The PDK used here is IHP SG13G2 with a modified .lib file: the timing, capacitance and power values were changed, while the .lef, .gds and wire RC files are unchanged. All results below are for the modified .lib, and differ from what the original PDK gives.

==> src/rtl/mem_access_ctrl.sv <==
// Memory-side sequencer for the MDR stage: latches MAR/MDRout, strobes the RAM for
// WAIT_STATES+1 cycles, and hands read words to the MDR with a one-cycle load.
module mem_access_ctrl #(
    parameter int unsigned ADDR_W      = 9,
    parameter int unsigned DATA_W      = 32,
    parameter int unsigned WAIT_STATES = 1
) (
    input  logic              clk,
    input  logic              clr,
    input  logic              start_read,
    input  logic              start_write,
    input  logic [ADDR_W-1:0] addr,
    input  logic [DATA_W-1:0] wdata,
    output logic              busy,
    output logic              done,
    output logic              conflict,
    output logic [ADDR_W-1:0] mem_addr,
    output logic [DATA_W-1:0] mem_wdata,
    output logic              mem_re,
    output logic              mem_we,
    input  logic [DATA_W-1:0] mem_rdata,
    output logic [DATA_W-1:0] Mdatain,
    output logic              mdr_read,
    output logic              mdr_enable
);

    typedef enum logic [2:0] {
        IDLE,
        RD_WAIT,
        RD_LOAD,
        WR_ACTIVE,
        WR_DONE
    } state_t;

    localparam logic [3:0] CNT_INIT = 4'(WAIT_STATES);

    state_t            state, state_n;
    logic [3:0]        cnt, cnt_n;
    logic [ADDR_W-1:0] addr_q, addr_n;
    logic [DATA_W-1:0] wdata_q, wdata_n;
    logic [DATA_W-1:0] mdat_q, mdat_n;
    logic              conflict_q, conflict_n;

    always_ff @(posedge clk or posedge clr) begin
        if (clr) begin
            state      <= IDLE;
            cnt        <= '0;
            addr_q     <= '0;
            wdata_q    <= '0;
            mdat_q     <= '0;
            conflict_q <= 1'b0;
        end else begin
            state      <= state_n;
            cnt        <= cnt_n;
            addr_q     <= addr_n;
            wdata_q    <= wdata_n;
            mdat_q     <= mdat_n;
            conflict_q <= conflict_n;
        end
    end

    always_comb begin
        state_n    = state;
        cnt_n      = cnt;
        addr_n     = addr_q;
        wdata_n    = wdata_q;
        mdat_n     = mdat_q;
        conflict_n = 1'b0;
        case (state)
            IDLE: begin
                // Read wins a tie; the conflict flag is registered, so it pulses
                // in the first cycle after the accept edge.
                if (start_read) begin
                    state_n    = RD_WAIT;
                    addr_n     = addr;
                    cnt_n      = CNT_INIT;
                    conflict_n = start_write;
                end else if (start_write) begin
                    state_n = WR_ACTIVE;
                    addr_n  = addr;
                    wdata_n = wdata;
                    cnt_n   = CNT_INIT;
                end
            end
            RD_WAIT: begin
                if (cnt == '0) begin
                    mdat_n  = mem_rdata;
                    state_n = RD_LOAD;
                end else begin
                    cnt_n = cnt - 4'd1;
                end
            end
            RD_LOAD: state_n = IDLE;
            WR_ACTIVE: begin
                if (cnt == '0) begin
                    state_n = WR_DONE;
                end else begin
                    cnt_n = cnt - 4'd1;
                end
            end
            WR_DONE: state_n = IDLE;
            default: state_n = IDLE;
        endcase
    end

    assign busy       = (state != IDLE);
    assign done       = (state == RD_LOAD) || (state == WR_DONE);
    assign conflict   = conflict_q;
    assign mem_addr   = addr_q;
    assign mem_wdata  = wdata_q;
    assign mem_re     = (state == RD_WAIT);
    assign mem_we     = (state == WR_ACTIVE);
    assign Mdatain    = mdat_q;
    assign mdr_read   = (state == RD_LOAD);
    assign mdr_enable = (state == RD_LOAD);

endmodule
==> config.mk <==
export PLATFORM = ihp-sg13g2
export DESIGN_NAME = mem_access_ctrl
export DESIGN_NICKNAME = d
export VERILOG_FILES = /design/src/rtl/mem_access_ctrl.sv
export SDC_FILE = /design/constraint.sdc
export NUM_CORES = 1
export LEC_CHECK = 0
export BUFFER_PORTS_ARGS = -buffer_cell sg13g2_buf_2
export CAP_MARGIN = 20
export CORE_AREA = 24 24 106 190
export DETAILED_ROUTE_END_ITERATION = 10
export DIE_AREA = 0 0 130 214
export LIB_FILES = /design/modified/sg13g2_stdcell_typ_1p20V_25C.lib
export PLACE_DENSITY = 0.76
export SLEW_MARGIN = 0
export SYNTH_ARGS = -nofsm -noshare
export SYNTH_HDL_FRONTEND = slang
export SYNTH_SLANG_ARGS = --single-unit
==> constraint.sdc <==
create_clock -name clk -period 6.81 [get_ports clk]
set_input_delay 1.362 -clock clk [delete_from_list [all_inputs] [get_ports clk]]
set_output_delay 1.362 -clock clk [all_outputs]
set_load 0.02 [all_outputs]
==> ihp-sg13g2_excerpts/config.mk <==
# Excerpt of ihp-sg13g2/config.mk
# A value set with ?= is a default, which the design's own settings replace.
export DONT_USE_CELLS += \
sg13g2_lgcp_1 \
sg13g2_sighold \
sg13g2_slgcp_1 \
sg13g2_dfrbp_2
export IO_PLACER_V ?= Metal2
export IO_PLACER_H ?= Metal3
export CORE_MARGIN ?= 17.5
export PLACE_DENSITY ?= 0.65
export MIN_ROUTING_LAYER    ?= Metal2
export MAX_ROUTING_LAYER    ?= Metal5
==> ihp-sg13g2_excerpts/tech.lef <==
# Excerpt of ihp-sg13g2/lef/sg13g2_tech.lef
LAYER Metal1
  TYPE ROUTING ;
  DIRECTION HORIZONTAL ;
  PITCH 0.42 ;
  WIDTH 0.16 ;
END Metal1
LAYER Metal2
  TYPE ROUTING ;
  DIRECTION VERTICAL ;
  PITCH 0.48 ;
  WIDTH 0.20 ;
END Metal2
LAYER Metal3
  TYPE ROUTING ;
  DIRECTION HORIZONTAL ;
  PITCH 0.42 ;
  WIDTH 0.20 ;
END Metal3
LAYER Metal4
  TYPE ROUTING ;
  DIRECTION VERTICAL ;
  PITCH 0.48 ;
  WIDTH 0.20 ;
END Metal4
LAYER Metal5
  TYPE ROUTING ;
  DIRECTION HORIZONTAL ;
  PITCH 0.42 ;
  WIDTH 0.20 ;
END Metal5
# Excerpt of ihp-sg13g2/lef/sg13g2_stdcell.lef
SITE CoreSite
  CLASS CORE ;
  SIZE 0.48 BY 3.78 ;
END CoreSite
==> ihp-sg13g2_excerpts/setRC.tcl <==
# Excerpt of ihp-sg13g2/setRC.tcl
# kohm/um and pF/um, for estimates until the routed wires are extracted.
set_layer_rc -layer Metal2 -resistance 2.53519E-03 -capacitance 1.69121E-04
set_layer_rc -layer Metal3 -resistance 1.54329E-03 -capacitance 1.82832E-04
set_layer_rc -layer Metal4 -resistance 6.31424E-04 -capacitance 1.66454E-04
set_layer_rc -layer Metal5 -resistance 6.84051E-04 -capacitance 8.57431E-05
set_wire_rc -signal -resistance 2.07259E-03 -capacitance 1.73072E-04
set_wire_rc -clock -resistance 2.48603E-03 -capacitance 1.44812E-04
==> ihp-sg13g2_excerpts/modified/cells.lib <==
/* modified .lib (not the original values) */
/* Excerpt of the modified library that the flow read. It holds, for a selection of cell families,
   the type with the most total area after synthesis of the first run. It also covers part of the
   worst setup path after synthesis of the first run. Delay tables are given for some arcs of that
   path, cut to the rows and columns near its slews and loads. Further tables are examples, with
   their first few index points only. Everything else is left out. */
/* /design/modified/sg13g2_stdcell_typ_1p20V_25C.lib (modified) */
library (sg13g2_stdcell_typ_1p20V_25C) {
  delay_model : table_lookup;
  capacitive_load_unit (1,pf);
  leakage_power_unit : "1pW";
  time_unit : "1ns";
  voltage_unit : "1V";
  nom_voltage : 1.2;
  power_lut_template (POWER_7x7ds1) {
    variable_1 : input_transition_time;
    variable_2 : total_output_net_capacitance;
  }
  lu_table_template (TIMING_DELAY_7x7ds1) {
    variable_1 : input_net_transition;
    variable_2 : total_output_net_capacitance;
  }
  power_lut_template (passive_POWER_7x1ds1) {
    variable_1 : input_transition_time;
  }
  cell (sg13g2_a221oi_1) {
    area : 14.5152;
    cell_leakage_power : 129.442;
    pin (Y) {
      direction : "output";
      function : "!((A1*A2)+(B1*B2)+C1)";
      timing () {
        related_pin : "A1";
        timing_sense : negative_unate;
        timing_type : combinational;
        cell_rise (TIMING_DELAY_7x7ds1) {
          index_1 ("0.0186, 0.0966, 0.174");
          index_2 ("0.001, 0.0234");
          values ( \
            "0.148438, 0.427216", \
            "0.18784, 0.469542", \
            "0.215187, 0.501447" \
          );
        }
      }
    }
    pin (A1) {
      direction : "input";
      capacitance : 0.00329287;
      rise_capacitance : 0.00326479;
      fall_capacitance : 0.00332095;
    }
    pin (A2) {
      direction : "input";
      capacitance : 0.00333274;
      rise_capacitance : 0.00338634;
      fall_capacitance : 0.00327915;
    }
    pin (B1) {
      direction : "input";
      capacitance : 0.00324623;
      rise_capacitance : 0.00323699;
      fall_capacitance : 0.00325546;
    }
    pin (B2) {
      direction : "input";
      capacitance : 0.00335285;
      rise_capacitance : 0.00342463;
      fall_capacitance : 0.00328109;
    }
    pin (C1) {
      direction : "input";
      capacitance : 0.00317005;
      rise_capacitance : 0.00325604;
      fall_capacitance : 0.00308406;
    }
  }
  cell (sg13g2_and3_1) {
    area : 12.7008;
    cell_leakage_power : 61.598;
    pin (X) {
      direction : "output";
      function : "(A*B*C)";
      timing () {
        related_pin : "A";
        timing_sense : positive_unate;
        timing_type : combinational;
        cell_rise (TIMING_DELAY_7x7ds1) {
          index_1 ("0.0186, 0.0966");
          index_2 ("0.001, 0.0234, 0.039");
          values ( \
            "0.0899004, 0.165508, 0.209471", \
            "0.1217, 0.197818, 0.242069" \
          );
        }
      }
    }
    pin (A) {
      direction : "input";
      capacitance : 0.00266251;
      rise_capacitance : 0.00265503;
      fall_capacitance : 0.00266997;
    }
    pin (B) {
      direction : "input";
      capacitance : 0.00264013;
      rise_capacitance : 0.00268436;
      fall_capacitance : 0.0025959;
    }
    pin (C) {
      direction : "input";
      capacitance : 0.0026486;
      rise_capacitance : 0.00270544;
      fall_capacitance : 0.00259177;
    }
  }
  cell (sg13g2_buf_1) {
    area : 7.2576;
    pin (X) {
      direction : "output";
      function : "A";
      timing () {
        related_pin : "A";
        timing_sense : positive_unate;
        timing_type : combinational;
        cell_rise (TIMING_DELAY_7x7ds1) {
          index_1 ("0.174, 0.3294");
          index_2 ("0.001, 0.0234, 0.039");
          values ( \
            "0.143227, 0.235675, 0.295793", \
            "0.183413, 0.279732, 0.339737" \
          );
        }
      }
    }
    pin (A) {
      direction : "input";
      capacitance : 0.00258026;
      rise_capacitance : 0.00261371;
      fall_capacitance : 0.00254682;
    }
  }
  cell (sg13g2_buf_8) {
    area : 23.5872;
    cell_leakage_power : 519.518;
    pin (X) {
      direction : "output";
      function : "A";
    }
    pin (A) {
      direction : "input";
      capacitance : 0.00976499;
      rise_capacitance : 0.00992809;
      fall_capacitance : 0.0096019;
    }
  }
  cell (sg13g2_dfrbpq_1) {
    area : 48.9888;
    cell_leakage_power : 250.153;
    pin (Q) {
      direction : "output";
      function : "IQ";
      timing () {
        related_pin : "CLK";
        timing_sense : non_unate;
        timing_type : rising_edge;
        cell_rise (TIMING_DELAY_7x7ds1) {
          index_1 ("0.0186, 0.0966");
          index_2 ("0.0234, 0.039");
          values ( \
            "0.214909, 0.256926", \
            "0.251911, 0.29404" \
          );
        }
      }
    }
    pin (CLK) {
      direction : "input";
      capacitance : 0.00265889;
      rise_capacitance : 0.00285058;
      fall_capacitance : 0.00243526;
      internal_power () {
        rise_power (passive_POWER_7x1ds1) {
          index_1 ("0.0186, 0.0966, 0.174");
          values ( \
            "0.0150236, 0.0144983, 0.0145342" \
          );
        }
      }
    }
    pin (D) {
      direction : "input";
      capacitance : 0.00136284;
      rise_capacitance : 0.00135315;
      fall_capacitance : 0.00137253;
    }
    pin (RESET_B) {
      direction : "input";
      capacitance : 0.00488319;
      rise_capacitance : 0.00489273;
      fall_capacitance : 0.00487524;
    }
    ff (IQ,IQN) {
      clear : "RESET_B'";
      clocked_on : "CLK";
      next_state : "D";
    }
  }
  cell (sg13g2_inv_1) {
    area : 5.4432;
    cell_leakage_power : 51.0326;
    pin (Y) {
      direction : "output";
      function : "!(A)";
      timing () {
        related_pin : "A";
        timing_sense : negative_unate;
        timing_type : combinational;
        cell_fall (TIMING_DELAY_7x7ds1) {
          index_1 ("0.0966, 0.174");
          index_2 ("0.001, 0.0234");
          values ( \
            "0.0456368, 0.135527", \
            "0.0579678, 0.174679" \
          );
        }
      }
    }
    pin (A) {
      direction : "input";
      capacitance : 0.00306817;
      rise_capacitance : 0.00312354;
      fall_capacitance : 0.00301281;
    }
  }
  cell (sg13g2_mux2_1) {
    area : 18.144;
    cell_leakage_power : 108.389;
    pin (X) {
      direction : "output";
      function : "(!S*A0)+(S*A1)";
      timing () {
        related_pin : "A0";
        timing_sense : positive_unate;
        timing_type : combinational;
        cell_rise (TIMING_DELAY_7x7ds1) {
          index_1 ("0.0186, 0.0966, 0.174");
          index_2 ("0.001, 0.0234, 0.039");
          values ( \
            "0.0800954, 0.151691, 0.196694", \
            "0.1161, 0.188033, 0.233133", \
            "0.1406, 0.213439, 0.258684" \
          );
        }
      }
      internal_power () {
        related_pin : "S";
        rise_power (POWER_7x7ds1) {
          index_1 ("0.0186, 0.0966, 0.174");
          index_2 ("0.001, 0.0234, 0.039");
          values ( \
            "0.00726142, 0.0075659, 0.0075879", \
            "0.00718834, 0.00747738, 0.0075241", \
            "0.00716338, 0.00739578, 0.00744506" \
          );
        }
      }
    }
    pin (A0) {
      direction : "input";
      capacitance : 0.00275274;
      rise_capacitance : 0.00279478;
      fall_capacitance : 0.0027107;
    }
    pin (A1) {
      direction : "input";
      capacitance : 0.00285576;
      rise_capacitance : 0.00289763;
      fall_capacitance : 0.0028139;
    }
    pin (S) {
      direction : "input";
      capacitance : 0.00499981;
      rise_capacitance : 0.00504562;
      fall_capacitance : 0.00495399;
    }
  }
  cell (sg13g2_nand3b_1) {
    area : 12.7008;
    cell_leakage_power : 91.4763;
    pin (Y) {
      direction : "output";
      function : "!(!A_N*B*C)";
      timing () {
        related_pin : "A_N";
        timing_sense : positive_unate;
        timing_type : combinational;
        cell_rise (TIMING_DELAY_7x7ds1) {
          index_1 ("0.0186, 0.0966, 0.174");
          index_2 ("0.001, 0.0234");
          values ( \
            "0.0642422, 0.139815", \
            "0.103366, 0.179679", \
            "0.128212, 0.205042" \
          );
        }
      }
      internal_power () {
        related_pin : "C";
        rise_power (POWER_7x7ds1) {
          index_1 ("0.0186, 0.0966, 0.174");
          index_2 ("0.001, 0.0234, 0.039");
          values ( \
            "0.00313677, 0.0031586, 0.0031129", \
            "0.00287456, 0.00302541, 0.00300349", \
            "0.00295891, 0.00294974, 0.00299008" \
          );
        }
      }
    }
    pin (A_N) {
      direction : "input";
      capacitance : 0.00248927;
      rise_capacitance : 0.00252282;
      fall_capacitance : 0.0024557;
    }
    pin (B) {
      direction : "input";
      capacitance : 0.00332986;
      rise_capacitance : 0.00344824;
      fall_capacitance : 0.00321147;
    }
    pin (C) {
      direction : "input";
      capacitance : 0.00334862;
      rise_capacitance : 0.00348449;
      fall_capacitance : 0.00321275;
    }
  }
  cell (sg13g2_nor3_1) {
    area : 9.072;
    cell_leakage_power : 77.969;
    pin (Y) {
      direction : "output";
      function : "!(A+B+C)";
      timing () {
        related_pin : "A";
        timing_sense : negative_unate;
        timing_type : combinational;
        cell_rise (TIMING_DELAY_7x7ds1) {
          index_1 ("0.0186, 0.0966, 0.174");
          index_2 ("0.001, 0.0234, 0.039");
          values ( \
            "0.0667869, 0.239774, 0.358564", \
            "0.0890358, 0.263596, 0.382758", \
            "0.102548, 0.282474, 0.401823" \
          );
        }
      }
    }
    pin (A) {
      direction : "input";
      capacitance : 0.00382394;
      rise_capacitance : 0.00377207;
      fall_capacitance : 0.00387581;
    }
    pin (B) {
      direction : "input";
      capacitance : 0.00383827;
      rise_capacitance : 0.00382607;
      fall_capacitance : 0.00385049;
    }
    pin (C) {
      direction : "input";
      capacitance : 0.00368143;
      rise_capacitance : 0.00377975;
      fall_capacitance : 0.0035831;
    }
  }
  cell (sg13g2_o21ai_1) {
    area : 9.072;
    cell_leakage_power : 65.8528;
    pin (Y) {
      direction : "output";
      function : "!((A1+A2)*B1)";
      timing () {
        related_pin : "A1";
        timing_sense : negative_unate;
        timing_type : combinational;
        cell_rise (TIMING_DELAY_7x7ds1) {
          index_1 ("0.0186, 0.0966");
          index_2 ("0.001, 0.0234, 0.039");
          values ( \
            "0.0755309, 0.252699, 0.374012", \
            "0.107744, 0.289316, 0.410949" \
          );
        }
      }
    }
    pin (A1) {
      direction : "input";
      capacitance : 0.00370871;
      rise_capacitance : 0.0038106;
      fall_capacitance : 0.00360681;
    }
    pin (A2) {
      direction : "input";
      capacitance : 0.00367466;
      rise_capacitance : 0.00388029;
      fall_capacitance : 0.00346903;
    }
    pin (B1) {
      direction : "input";
      capacitance : 0.00353059;
      rise_capacitance : 0.00362958;
      fall_capacitance : 0.0034316;
    }
  }
  cell (sg13g2_or2_1) {
    area : 9.072;
    cell_leakage_power : 101.108;
    pin (X) {
      direction : "output";
      function : "(A+B)";
      timing () {
        related_pin : "A";
        timing_sense : positive_unate;
        timing_type : combinational;
        cell_rise (TIMING_DELAY_7x7ds1) {
          index_1 ("0.0186, 0.0966");
          index_2 ("0.001, 0.0234");
          values ( \
            "0.0648217, 0.140692", \
            "0.10756, 0.184032" \
          );
        }
      }
    }
    pin (A) {
      direction : "input";
      capacitance : 0.00325875;
      rise_capacitance : 0.00324628;
      fall_capacitance : 0.00327121;
    }
    pin (B) {
      direction : "input";
      capacitance : 0.0030322;
      rise_capacitance : 0.00310063;
      fall_capacitance : 0.00296376;
    }
  }
  cell (sg13g2_xnor2_1) {
    area : 14.5152;
    cell_leakage_power : 136.337;
    pin (Y) {
      direction : "output";
      function : "!(A^B)";
      timing () {
        related_pin : "A";
        timing_sense : non_unate;
        timing_type : combinational;
        cell_rise (TIMING_DELAY_7x7ds1) {
          index_1 ("0.0186, 0.0966");
          index_2 ("0.001, 0.0234, 0.039");
          values ( \
            "0.0848579, 0.290807, 0.431101", \
            "0.127823, 0.340989, 0.481851" \
          );
        }
      }
    }
    pin (A) {
      direction : "input";
      capacitance : 0.00489096;
      rise_capacitance : 0.00491983;
      fall_capacitance : 0.00486208;
    }
    pin (B) {
      direction : "input";
      capacitance : 0.00442683;
      rise_capacitance : 0.00444536;
      fall_capacitance : 0.0044083;
    }
  }
}
The following results are with the modified .lib, not the original.
; ---- After elaboration in Yosys (flattened, before gate mapping)
; Index checks and enable logic that the tools add are counted.
[totals]
ram_bits = 0
word_cells = 41
out_inout_bits = 80
latch_bits = 0
in_bits = 77
romBits = 0
n_memories = 0
reg_bits = 81
[op_classes]
shifts = 0
eq_ne = 8
bitwise_logic = 1
n_lt_le_gt_ge = 0
reduce_logical = 12
addsub = 1
multipliers = 0
mux = 13
div_mod_pow = 0
[op_table]
columns = operator, count
row1 = 2-to-1 mux 9 bit, 2
row2 = 2-to-1 mux 3 bit, 4
row3 = 2-to-1 mux 4 bit, 3
row4 = case mux 3 bit (3 select lines), 1
row5 = AND reduction 3 bit, 3
row6 = case mux 4 bit (2 select lines), 1
row7 = == test 3 x 2 -> 1 bit (second input constant), 2
row8 = zero test 4 bit, 1
row9 = != test 2 x 1 -> 1 bit (second input constant), 2
row10 = AND reduction 2 bit, 2
row11 = nonzero test 2 bit, 2
row12 = subtractor 4 x 1 -> 4 bit (second input constant), 1
row13 = == test 3 x 1 -> 1 bit (second input constant), 1
row14 = == test 3 bit (second input constant), 1
row15 = zero test 3 bit, 1
row16 = != test 3 bit (second input constant), 1
row17 = nonzero test 3 bit, 1
row18 = 2-to-1 mux 1 bit, 2
row19 = != test 2 bit (second input constant), 1
row20 = OR reduction 2 bit, 1
row21 = logical OR 1 bit, 1
row22 = inverter 1 bit, 1

; ---- Depth between registers and ports, before layout
; Gate-level depths: netlist of the first run.
[logic_depth]
depth_word = 4
ltp_mapped = 5

; ---- Least setup slack after synthesis of the first run
; Ideal clock, no wire load.
[synth_timing]
path_kind = register to output
startpoint = register state[1]
endpoint = output port mdr_read
stages_incl_launch_ff = 4
arrival_time_ns = 0.804
path_slack_ns = 4.644
path_cell_list = dfrbpq_1 -> inv_1 -> nor3_1 -> buf_1
[synth_via]
elab_chain_len = 1
[synth_rtl]
columns = element, line
row1 = start: declaration, 37  ; state_t state, state_n;
row2 = start signal: assignment, 53  ; state <= state_n;
row3 = == test 3 x 2 -> 1 bit, --
row4 = end: declaration, 23  ; output logic mdr_read,
; Every way passes these cells.

; ---- Cells and area after synthesis of the first run, for the excerpt's cell types
[synth_cells_by_type]
columns = cell, count, total_area_um2
row1 = dfrbpq_1, 81, 3968.1
row2 = mux2_1, 70, 1270.1
row3 = nand3b_1, 6, 76.2
row4 = buf_8, 3, 70.8
row5 = nor3_1, 5, 45.4
row6 = inv_1, 6, 32.7
row7 = o21ai_1, 2, 18.1
row8 = or2_1, 2, 18.1
row9 = a221oi_1, 1, 14.5
row10 = xnor2_1, 1, 14.5
row11 = and3_1, 1, 12.7
row12 = buf_1, 1, 7.3
row13 = types not in the excerpt (13), 23, 284.9
row14 = all cells, 202, 5833.3

; ---- Cell delays on the worst setup path before layout of the first run
; Ideal clock, no wire load.
[synth_launch]
path_kind = register to output
launch_clock_arrival_ns = 0.0000
[synth_path_arcs]
columns = cell, pins, edge_in_out, in_slew_ns, load_pF, cell_delay_ns, t_out_ns
row1 = dfrbpq_1, CLK->Q, rise->rise, 0.0000, 0.0261, 0.2134, 0.2134
row2 = inv_1, A->Y, rise->fall, 0.1107, 0.0116, 0.0929, 0.3064
row3 = nor3_1, A->Y, fall->rise, 0.0669, 0.0226, 0.2484, 0.5548
row4 = buf_1, A->X, rise->rise, 0.2736, 0.0200, 0.2495, 0.8043
[synth_capture]
arrival_time_ns = 0.8043
required_ns = 5.4480
path_slack_ns = 4.6437

The following results are with the modified .lib, not the original.
==> impl_metrics.sql, run 1 <==
INSERT INTO impl_metrics (metric_group, metric, value, unit) VALUES
('synth', 'ranking_of_synthesized_cells_by_instance_count', 'sg13g2_dfrbpq_1 (81), sg13g2_mux2_1 (70), sg13g2_inv_1 (6), sg13g2_nand3b_1 (6), sg13g2_nor3_1 (5)', ''),
('setup_path', 'cp.arrival', '2.97', 'ns'),
('timing', 'timing_hold_violations_final', '0', ''),
('synth', 'synth.area.top_cells', 'sg13g2_dfrbpq_1 (68%), sg13g2_mux2_1 (22%), sg13g2_nand3b_1 (1.3%)', ''),
('cts', 'cts_resized', '0', ''),
('timing', 'drv_fanout', '1', ''),
('timing', 'min_period_over_period', '39.8', '%'),
('routing', 'drt_pre_antenna_iters', '4', ''),
('setup_path', 'crit_type', 'input port to asynchronous set/reset pin', ''),
('cells_and_area', 'num-nets-final', '464', ''),
('place', 'routabilityCongestion', '0.565', ''),
('setup_path', 'crit_path_max_fanout', '8', ''),
('place', 'dp.cells', '368', ''),
('cells_and_area', 'syn2layout_area_growth', '39.3', '%'),
('place', 'dpl_wire_length', '11500', 'um'),
('synth', 'yosysWarnings', '1', ''),
('timing', 'setup-violations-final', '0', ''),
('run', 'drv_cap', '0', ''),
('status', 'run_status', 'finished with violations', ''),
('synth', 'synth_ff_type', 'sg13g2_dfrbpq_1', ''),
('cells_and_area', 'non_filler_cells_final', '400', ''),
('timing', 'timing.fmax', '0.369', 'GHz'),
('routing', 'dr.first_iter.drc_count', '90', ''),
('setup_path', 'reg2reg_slack', '4.60', 'ns'),
('cts', 'max-clock-path-buffers', '2', ''),
('floorplanning', 'die-width', '130', 'um'),
('cts', 'clock_transition_at_the_register_clock_pins_on_the_worst_setup_and_hold_paths_after_cts', '0.04', 'ns'),
('cells_and_area', 'final-seq-area', '3970', 'um2'),
('grt', 'initial_antenna_violation_count', '0', ''),
('floorplanning', 'core_area', '13300', 'um2'),
('timing', 'transition_time_of_the_tightest_slew_check_pin', '0.393', 'ns'),
('cells_and_area', 'antenna_cells_inserted', '0', ''),
('power_and_ir_drop', 'leakage', '279', 'nW'),
('grt', 'grt_first_pass_wirelength', '19600', 'um'),
('setup_path', 'worst_reg2reg_path_depth', '6', ''),
('routing', 'overall_via_count_from_detail_route', '2147', ''),
('routing', 'postRouteAntennaNets', '0', ''),
('hold_path', 'worst_hold_path.num_cells', '2', ''),
('routing', 'drc', '0', ''),
('cts', 'cts-hold-fix-buffers', '0', ''),
('synth', 'synth.lib_cells_used.distinct', '25', ''),
('floorplanning', 'num_tap_cells', '0', ''),
('synth', 'synth_top_cell_area_share', '68.0', '%'),
('cts', 'level_count_of_the_clock_h_tree', '4', ''),
('cells_and_area', 'layout-drive-gt1-share', '48.5', '%'),
('setup_path', 'cp.required', '7.07', 'ns'),
('power_and_ir_drop', 'design_power_total', '2.47', 'mW'),
('synth', 'synth_sequential_area_ratio', '68.0', '%'),
('place', 'port_buffers', '156', ''),
('cells_and_area', 'multi_input_area', '1670', 'um2'),
('cts', 'cts_root_buf', 'sg13g2_buf_8', ''),
('cts', 'tritoncts_buffer_count', '17', ''),
('routing', 'viasPerCell', '5.37', ''),
('cts', 'tritoncts_num_sinks', '81', ''),
('hold_path', 'hold_path.class', 'flip-flop to flip-flop', ''),
('cts', 'insertion_delay', '0.46', 'ns'),
('hold_path', 'hold_path_startpoint', 'cnt[3]$_DFFE_PP0P_', ''),
('floorplanning', 'pin_count', '157', ''),
('synth', 'synth_largest_area_cell', 'sg13g2_dfrbpq_1', ''),
('hold_path', 'hold_path_end', 'cnt[3]$_DFFE_PP0P_', ''),
('setup_path', 'start_point_of_the_critical_path', 'clr', ''),
('grt', 'grt_remaining_overflow', '0', ''),
('cts', 'postCtsSetupRepairBufs', '0', ''),
('floorplanning', 'die_area', '27800', 'um2'),
('synth', 'synthesis.nets', '279', ''),
('synth', 'avgSynthCellArea', '28.9', 'um2'),
('timing', 'rsz_0062_raised_after_global_routing', 'no', ''),
('synth', 'post_synth_inst_count', '202', ''),
('status', 'violations', 'max-fanout violations', ''),
('timing', 'finalWorstPathRequiredPeriod', '2.71', 'ns'),
('cells_and_area', 'fillers', '649', '');
[state kept, by name, indices dropped and copies added (netlist names)]
register	flops
mem_addr	9
state	3
Mdatain	32
cnt	4
conflict	1
mem_wdata	32
[how the worst max path moves through the flow]
stage | endpoint | slack (ns) | cells after the start
after floorplan | Mdatain[0]$_DFFE_PP0P_ | 3.71 | 1
after global placement | Mdatain[8]$_DFFE_PP0P_ | 3.70 | 6
after detailed placement | Mdatain[9]$_DFFE_PP0P_ | 3.59 | 6
after CTS | Mdatain[10]$_DFFE_PP0P_ | 4.07 | 6
after global routing | Mdatain[10]$_DFFE_PP0P_ | 3.93 | 6
final | Mdatain[10]$_DFFE_PP0P_ | 4.10 | 6
[cell families (layout without fill, tap and decap cells)]
logic type / after synthesis / after routing / synth area share [%]
compound gates: 4 / 4 / 0.778
mux: 73 / 73 / 22.8
simple gates: 26 / 26 / 4.79
xor+xnor: 1 / 1 / 0.249
buf+inv: 17 / 215 / 3.36
flops: 81 / 81 / 68.0
[cell usage in the layout (no fill, tap or decap), drive strengths merged, types with 2 or more instances in the layout]
master | Yosys | layout
or4 | 2 | 2
nand3 | 2 | 2
buf | 11 | 209
o21ai | 2 | 2
dfrbpq | 81 | 81
or2 | 2 | 2
mux2 | 73 | 73
nor3 | 6 | 6
inv | 6 | 6
nor2 | 3 | 3
nand3b | 6 | 6
[through the flow]
step                      setup slack [ns]  instance area, um2
final                                 4.10                8120
after global routing                  3.93                8120
after global placement                3.70                7240
after floorplan                       3.71                5830
after detailed placement              3.59                7240
after CTS                             4.07                8120
[per-layer routing]
metal   part of all wire (%)  global-route usage, %  vias to the layer above  wire [um]
Metal1                     -                      -                     1165          -
Metal2                    60                   19.4                      963       8260
Metal3                    38                   9.09                       19       5250
Metal4                   1.2                      0                        0        158
Metal5                     0                      0                        -          0
[worst max-delay path, stage by stage]
cell and delay, ns:
sg13g2_buf_2 0.08, sg13g2_inv_1 0.18, sg13g2_buf_1 0.33, sg13g2_buf_1 0.32, sg13g2_buf_1 0.34, sg13g2_buf_1 0.36
[layout make-up]
cell class	count	area share, %
Sequential cell	81	48.8
Multi-Input combinational cell	104	20.5
Timing Repair Buffer	177	19.3
Clock buffer	32	10.9
Inverter	6	0.402
[where the power goes]
group	internal (mW)	switching, mW
Clock	0.340	0.161
Sequential	1.30	0.0904
Combinational	0.263	0.313
Total	1.91	0.564
Note: power is estimated with default switching activity, not from simulation.
==> run 2: changes to the inputs <==
==> constraint.sdc (replaced) <==
create_clock -name clk -period 2.5 [get_ports clk]
set_input_delay 0.5 -clock clk [delete_from_list [all_inputs] [get_ports clk]]
set_output_delay 0.5 -clock clk [all_outputs]
set_load 0.02 [all_outputs]
The following results are with the modified .lib, not the original.
==> impl_metrics.sql, run 2 (synthesized netlist as in run 1, its figures left out) <==
INSERT INTO impl_metrics (metric_group, metric, value, unit) VALUES
('routing', 'wl_metal2', '8320', 'um'),
('setup_path', 'timing.critical_path.from_type', 'flip-flop', ''),
('cts', 'cts_root_buf', 'sg13g2_buf_8', ''),
('setup_path', 'crit_path_max_fanout', '6', ''),
('floorplanning', 'core_area', '13300', 'um2'),
('setup_path', 'timing.critical_path.to_type', 'output pin', ''),
('cts', 'clock_transition_at_the_register_clock_pins_on_the_worst_setup_and_hold_paths_after_cts', '0.04', 'ns'),
('cts', 'cts_resized', '0', ''),
('run', 'drv_cap', '0', ''),
('setup_path', 'crit_type', 'flip-flop to output pin', ''),
('timing', 'timing.fmax', '0.547', 'GHz'),
('cts', 'tritoncts_buffer_count', '17', ''),
('routing', 'overall_via_count_from_detail_route', '2189', ''),
('power_and_ir_drop', 'design_power_total', '6.73', 'mW'),
('power_and_ir_drop', 'vdd_ir_drop_max', '4.68', 'mV'),
('timing', 'final.setup.tns', '0', 'ns'),
('cells_and_area', 'non_filler_cells_final', '405', ''),
('cells_and_area', 'syn2layout_area_growth', '39.9', '%'),
('timing', 'timing.clock.skew', '0.00576', 'ns'),
('cells_and_area', 'num-nets-final', '469', ''),
('floorplanning', 'die-width', '130', 'um'),
('cells_and_area', 'antenna_cells_inserted', '0', ''),
('cts', 'insertion_delay', '0.45', 'ns'),
('routing', 'route.metal4.wl', '63', 'um'),
('floorplanning', 'pin_count', '157', ''),
('timing', 'drv_fanout', '1', ''),
('setup_path', 'cp_num_cells', '3', ''),
('routing', 'total_wirelength_of_the_detailed_routed_design', '14000', 'um'),
('routing', 'drc', '0', ''),
('floorplanning', 'chipHeight', '214', 'um'),
('place', 'dpl_wire_length', '11500', 'um'),
('hold_path', 'worst_hold_path.num_cells', '2', ''),
('setup_path', 'cp_delay_by_family_top', 'buffers and inverters', ''),
('setup_path', 'cp.arrival', '1.33', 'ns'),
('floorplanning', 'num_tap_cells', '0', ''),
('setup_path', 'worst_path_max_delay_cell', 'sg13g2_nor3_1', ''),
('grt', 'grt_remaining_overflow', '0', ''),
('timing', 'finalWorstPathRequiredPeriod', '1.83', 'ns'),
('routing', 'dr.first_iter.drc_count', '116', ''),
('status', 'violations', 'max-fanout violations', ''),
('setup_path', 'cp_cell_sequence', 'nor3_1, inv_1, buf_2', ''),
('grt', 'grt_util_all_layers', '6.89', '%'),
('timing', 'transition_time_of_the_tightest_slew_check_pin', '0.526', 'ns'),
('timing', 'timing_hold_violations_final', '0', ''),
('timing', 'slew-limit-headroom', '79.0', '%'),
('floorplanning', 'row_count', '43', ''),
('cells_and_area', 'layout_common_cells', 'sg13g2_buf_2 (171), sg13g2_dfrbpq_1 (81), sg13g2_mux2_1 (70), sg13g2_buf_1 (26), sg13g2_buf_16 (16)', ''),
('routing', 'detail_route.wl_per_cell', '34.5', 'um'),
('hold_path', 'hold_path.class', 'input port to flip-flop', ''),
('power_and_ir_drop', 'power_density', '825', 'nW/um2'),
('cts', 'level_count_of_the_clock_h_tree', '4', ''),
('setup_path', 'cp.required', '2.00', 'ns'),
('power_and_ir_drop', 'leakage', '276', 'nW'),
('grt', 'via_count_of_the_first_global_routing_pass', '2378', ''),
('cts', 'tritoncts_num_sinks', '81', ''),
('timing', 'setup-violations-final', '0', ''),
('grt', 'grt_first_pass_wirelength', '19700', 'um'),
('place', 'dp.cells', '373', ''),
('routing', 'postRouteAntennaNets', '0', ''),
('cts', 'cts-hold-fix-buffers', '0', ''),
('cts', 'postCtsSetupRepairBufs', '0', ''),
('grt', 'initial_antenna_violation_count', '0', ''),
('timing', 'final_hold_slack', '0.252', 'ns'),
('floorplanning', 'die_area', '27800', 'um2'),
('setup_path', 'crit-reg2reg-launch', 'state[1]$_DFFE_PP0P_', ''),
('routing', 'route.metal3.wl', '5580', 'um'),
('cts', 'max-clock-path-buffers', '2', ''),
('hold_path', 'hold_path_startpoint', 'start_read', ''),
('timing', 'rsz_0062_raised_after_global_routing', 'no', ''),
('routing', 'drt_pre_antenna_iters', '4', ''),
('routing', 'viasPerCell', '5.40', ''),
('cells_and_area', 'fillers', '651', ''),
('setup_path', 'crit_path_max_incr_delay', '0.29', 'ns'),
('timing', 'final-max-slew-violation-count', '0', ''),
('cts', 'tritoncts_clock_tree', 'done', ''),
('setup_path', 'start_point_of_the_critical_path', 'state[1]$_DFFE_PP0P_', ''),
('status', 'run_status', 'finished with violations', ''),
('floorplanning', 'effective_utilization_at_floorplan', '44.0', '%'),
('timing', 'min_period_over_period', '73.1', '%'),
('setup_path', 'total_buffers_and_inverters_traversed_by_the_critical_path', '2', ''),
('setup_path', 'worst_reg2reg_path_depth', '4', ''),
('cells_and_area', 'layout-drive-gt1-share', '47.9', '%'),
('place', 'port_buffers', '156', ''),
('grt', 'maximum_number_of_pins_on_one_net_before_global_route_repair', '17', ''),
('place', 'routabilityCongestion', '0.563', ''),
('cells_and_area', 'mostFrequentLayoutCell', 'sg13g2_buf_2', '');
## run 2: changes by cell type in the layout (fill, tap and decap cells not counted), sizes merged
cell | before | now
buf | 209 | 214
## run 2: per-layer routing
metal | global-route usage, % | part of all wire [%] | up-vias
Metal5 | 0 | 0 | -
Metal4 | 0 | 0.45 | 0
Metal3 | 9.69 | 40 | 14
Metal2 | 19.1 | 60 | 1004
Metal1 | - | - | 1171
## run 2: path summary, 6_finish.rpt
kind                                             end  slack, ns
setup / recovery                                busy       0.67
hold / removal                    conflict$_DFF_PP0_       0.25
setup reg to reg           mem_wdata[14]$_DFFE_PP0P_       0.74
hold reg to reg                   cnt[3]$_DFFE_PP0P_       0.31
max in group asynchronous     Mdatain[0]$_DFFE_PP0P_       1.34
min in group asynchronous  mem_wdata[31]$_DFFE_PP0P_       0.45
## run 2: per-stage QoR
step / area [um2] / worst slack (ns) / util [%]
after floorplan: 5830 / 0.260 / -
after global placement: 7270 / 0.800 / 54.8
after detailed placement: 7270 / 0.768 / 54.8
after CTS: 8160 / 0.715 / 61.5
after global routing: 8160 / 0.596 / 61.5
final: 8160 / 0.671 / 61.5
## run 2: power by group
group	internal (mW)	switching [mW]	total, mW
logic	0.719	0.869	1.59
registers	3.55	0.229	3.78
clock network	0.926	0.433	1.36
total	5.20	1.53	6.73
## run 2: layout make-up
class | instances | area, um2 | share of cell area (%)
clock buffer | 32 | 885 | 10.9
sequential | 81 | 3970 | 48.6
inverter | 6 | 32.7 | 0.400
timing repair buffer | 182 | 1600 | 19.7
multi-input combinational | 104 | 1670 | 20.5
==> run 3: changes to the inputs <==
--- a/config.mk
+++ b/config.mk
@@ -5,13 +5,14 @@
 export SDC_FILE = /design/constraint.sdc
 export NUM_CORES = 1
 export LEC_CHECK = 0
+export ABC_AREA = 1
 export BUFFER_PORTS_ARGS = -buffer_cell sg13g2_buf_2
 export CAP_MARGIN = 20
-export CORE_AREA = 24 24 106 190
+export CORE_AREA = 24 24 111 199
 export DETAILED_ROUTE_END_ITERATION = 10
-export DIE_AREA = 0 0 130 214
+export DIE_AREA = 0 0 135 223
 export LIB_FILES = /design/modified/sg13g2_stdcell_typ_1p20V_25C.lib
-export PLACE_DENSITY = 0.76
+export PLACE_DENSITY = 0.77
 export SLEW_MARGIN = 0
 export SYNTH_ARGS = -nofsm -noshare
 export SYNTH_HDL_FRONTEND = slang
==> constraint.sdc (replaced) <==
create_clock -name clk -period 1.6 [get_ports clk]
set_input_delay 0.32 -clock clk [delete_from_list [all_inputs] [get_ports clk]]
set_output_delay 0.32 -clock clk [all_outputs]
set_load 0.02 [all_outputs]
The following results are with the modified .lib, not the original.
==> impl_metrics.sql, run 3 <==
INSERT INTO impl_metrics (metric_group, metric, value, unit) VALUES
('status', 'violations', 'max-fanout violations', ''),
('setup_path', 'crit_end', 'done', ''),
('timing', 'rsz_0062_raised_after_global_routing', 'no', ''),
('cts', 'insertion_delay', '0.45', 'ns'),
('routing', 'wl_metal2', '9190', 'um'),
('grt', 'grt_remaining_overflow', '0', ''),
('routing', 'drt_pre_antenna_iters', '4', ''),
('place', 'routabilityCongestion', '0.573', ''),
('synth', 'synth.most_common_cell', 'sg13g2_dfrbpq_1', ''),
('routing', 'detail_route.wl_per_cell', '26.6', 'um'),
('cells_and_area', 'mostFrequentLayoutCell', 'sg13g2_buf_2', ''),
('timing', 'finalWorstPathRequiredPeriod', '1.49', 'ns'),
('setup_path', 'worst_reg2reg_path_depth', '7', ''),
('cells_and_area', 'layout-drive-gt1-share', '41.9', '%'),
('timing', 'timing_hold_violations_final', '0', ''),
('routing', 'viasPerCell', '5.11', ''),
('cts', 'cts_root_buf', 'sg13g2_buf_8', ''),
('timing', 'slew-limit-headroom', '87.0', '%'),
('routing', 'drc', '0', ''),
('setup_path', 'rr_endpoint', 'Mdatain[18]$_DFFE_PP0P_', ''),
('cells_and_area', 'syn2layout_area_growth', '36.3', '%'),
('setup_path', 'reg2reg_slack', '0.23', 'ns'),
('cts', 'cts-hold-fix-buffers', '0', ''),
('floorplanning', 'die-width', '135', 'um'),
('grt', 'via_count_of_the_first_global_routing_pass', '3066', ''),
('place', 'port_buffers', '156', ''),
('synth', 'synth_sequential_area_ratio', '60.8', '%'),
('routing', 'route.metal3.wl', '5960', 'um'),
('routing', 'dr.first_iter.drc_count', '105', ''),
('setup_path', 'crit_path_max_incr_delay', '0.23', 'ns'),
('routing', 'postRouteAntennaNets', '0', ''),
('status', 'run_status', 'finished with violations', ''),
('grt', 'grt_util_all_layers', '7.04', '%'),
('setup_path', 'crit_path_max_fanout', '4', ''),
('grt', 'grt_first_pass_wirelength', '22400', 'um'),
('cells_and_area', 'antenna_cells_inserted', '0', ''),
('power_and_ir_drop', 'vdd_ir_drop_max', '10.7', 'mV'),
('synth', 'avgSynthCellArea', '18.4', 'um2'),
('synth', 'yosysWarnings', '1', ''),
('floorplanning', 'chipHeight', '223', 'um'),
('cts', 'tritoncts_num_sinks', '81', ''),
('timing', 'timing.clock.skew', '0.00431', 'ns'),
('timing', 'final.setup.tns', '0', 'ns'),
('floorplanning', 'core_area', '14800', 'um2'),
('setup_path', 'crit-reg2reg-launch', 'state[0]$_DFFE_PP0P_', ''),
('power_and_ir_drop', 'leakage', '318', 'nW'),
('setup_path', 'cp.arrival', '1.17', 'ns'),
('timing', 'min_period_over_period', '92.8', '%'),
('cts', 'clock_transition_at_the_register_clock_pins_on_the_worst_setup_and_hold_paths_after_cts', '0.04', 'ns'),
('power_and_ir_drop', 'combPwrFrac', '25.8', '%'),
('run', 'drv_cap', '0', ''),
('cts', 'postCtsSetupRepairBufs', '0', ''),
('power_and_ir_drop', 'design_power_total', '10.9', 'mW'),
('floorplanning', 'row_count', '45', ''),
('cts', 'level_count_of_the_clock_h_tree', '4', ''),
('power_and_ir_drop', 'power_density', '1220', 'nW/um2'),
('power_and_ir_drop', 'power.clock.fraction', '19.7', '%'),
('cts', 'tritoncts_clock_tree', 'done', ''),
('setup_path', 'cp_cell_sequence', 'inv_1, nor3_2, nand2b_1, buf_2', ''),
('grt', 'initial_antenna_violation_count', '0', ''),
('synth', 'synthesized_area', '6520', 'um2'),
('timing', 'drv_fanout', '1', ''),
('floorplanning', 'die_area', '30100', 'um2'),
('power_and_ir_drop', 'internal_power', '8.17', 'mW'),
('synth', 'number_of_storage_elements_in_the_synthesis_netlist', '81', ''),
('timing', 'transition_time_of_the_tightest_slew_check_pin', '0.325', 'ns'),
('routing', 'total_wirelength_of_the_detailed_routed_design', '15300', 'um'),
('routing', 'route.metal4.wl', '132', 'um'),
('floorplanning', 'num_tap_cells', '0', ''),
('place', 'dpl_wire_length', '12700', 'um'),
('cells_and_area', 'num-nets-final', '639', ''),
('setup_path', 'start_point_of_the_critical_path', 'state[1]$_DFFE_PP0P_', ''),
('timing', 'timing.fmax', '0.673', 'GHz'),
('power_and_ir_drop', 'switching_power', '2.69', 'mW'),
('hold_path', 'hold_path.class', 'input port to flip-flop', ''),
('setup_path', 'timing.critical_path.to_type', 'output pin', ''),
('setup_path', 'worst_path_max_delay_cell', 'sg13g2_dfrbpq_1', ''),
('synth', 'synth_top_cell_area_share', '60.8', '%'),
('synth', 'synthesis.nets', '432', ''),
('synth', 'synth.area.top_cells', 'sg13g2_dfrbpq_1 (61%), sg13g2_o21ai_1 (8.9%), sg13g2_inv_1 (6.6%)', ''),
('setup_path', 'timing.critical_path.from_type', 'flip-flop', ''),
('floorplanning', 'effective_utilization_at_floorplan', '44.1', '%'),
('cts', 'max-clock-path-buffers', '2', ''),
('setup_path', 'crit_type', 'flip-flop to output pin', ''),
('timing', 'final-max-slew-violation-count', '0', ''),
('timing', 'setup-violations-final', '0', ''),
('routing', 'overall_via_count_from_detail_route', '2938', ''),
('grt', 'maximum_number_of_pins_on_one_net_before_global_route_repair', '17', ''),
('cells_and_area', 'layout_common_cells', 'sg13g2_buf_2 (175), sg13g2_dfrbpq_1 (81), sg13g2_inv_1 (78), sg13g2_o21ai_1 (64), sg13g2_nand2_1 (41)', ''),
('power_and_ir_drop', 'sw_frac_of_total', '24.8', '%'),
('synth', 'synth_ff_type', 'sg13g2_dfrbpq_1', ''),
('synth', 'synth.lib_cells_used.distinct', '19', ''),
('floorplanning', 'pin_count', '157', ''),
('synth', 'ranking_of_synthesized_cells_by_instance_count', 'sg13g2_dfrbpq_1 (81), sg13g2_inv_1 (79), sg13g2_o21ai_1 (64)', ''),
('cts', 'tritoncts_buffer_count', '17', ''),
('synth', 'synth_largest_area_cell', 'sg13g2_dfrbpq_1', ''),
('synth', 'post_synth_inst_count', '355', ''),
('power_and_ir_drop', 'sequentialPowerShare', '54.5', '%'),
('setup_path', 'cp.required', '1.28', 'ns');
[run 3: cell count changes after synthesis, sizes merged, moves of 2 or more]
| cell | change |
|---|---|
| mux2 | -64 |
| nand3b | -6 |
| nor2b | +4 |
| o21ai | +62 |
| nor3 | +4 |
| or4 | -2 |
| nor2 | +12 |
| buf | +5 |
| nand2 | +71 |
| or2 | -2 |
| inv | +74 |
[run 3: cells by family after synthesis]
logic type / count (synthesis) / share of synthesized area (%)
AND/OR/NAND/NOR: 104 / 14.3
flip-flops: 81 / 60.8
XOR/XNOR: 1 / 0.222
AO/OA/AOI/OAI: 64 / 8.90
multiplexers: 9 / 2.50
buffers and inverters: 96 / 13.3
[run 3: power by group through the flow]
stage | clock network (mW) | logic, mW | registers (mW)
after floorplan | 0 | 1.33 | 6.42
after global placement | 0 | 2.78 | 5.93
after detailed placement | 0 | 2.82 | 5.97
after CTS | 2.18 | 2.84 | 5.93
after global routing | 2.26 | 3.06 | 6.00
final | 2.14 | 2.80 | 5.92
[run 3: layer usage]
layer   track usage (%)  share of wire [%]  vias up
Metal5                0                  0        -
Metal3             9.66                 39       36
Metal4                0               0.86        0
Metal2             19.6                 60     1318
Metal1                -                  -     1584
[run 3: area by class of cell]
class | count | area, um2
Multi-Input combinational cell | 178 | 1700
Timing Repair Buffer | 204 | 1900
Inverter | 80 | 443
Clock buffer | 32 | 885
Sequential cell | 81 | 3970
Fill cell | 760 | 5880
[run 3: worst max-delay path, delay by kind of cell (launching register included)]
kind	cells	cell delay, ns
buffers and inverters	2	0.27
AND/OR/NAND/NOR	2	0.21
flip-flops	1	0.23
[run 3: how the worst min path moves through the flow]
stage / startpoint / endpoint / slack, ns / cells after the start
6_report: mem_rdata[4] / Mdatain[4]$_DFFE_PP0P_ / 0.07 / 3
5_1_grt: mem_rdata[13] / Mdatain[13]$_DFFE_PP0P_ / 0.04 / 3
4_1_cts: wdata[12] / mem_wdata[12]$_DFFE_PP0P_ / 0.04 / 3
3_5_place_dp: Mdatain[4]$_DFFE_PP0P_ / Mdatain[4]$_DFFE_PP0P_ / 0.30 / 2
3_3_place_gp: mem_wdata[10]$_DFFE_PP0P_ / mem_wdata[10]$_DFFE_PP0P_ / 0.30 / 2
2_1_floorplan: cnt[3]$_DFFE_PP0P_ / cnt[3]$_DFFE_PP0P_ / 0.28 / 2
[run 3: repair_timing]
item	4_1_cts	5_1_grt
endpoints found under the setup margin	0	1
resized for setup	0	1
hold endpoints to repair	0	0
[run 3: per-stage QoR]
step	cell area (um2)	utilization, %	cells	setup WS [ns]	hold slack, ns
floorplan	6530	-	355	0.301	0.280
global placement	8000	54.1	543	0.291	0.298
detailed placement	8000	54.1	543	0.222	0.300
CTS	8890	60.1	575	0.0341	0.0431
global route	8890	60.2	575	0.0185	0.0406
finish	8890	60.2	575	0.115	0.0696
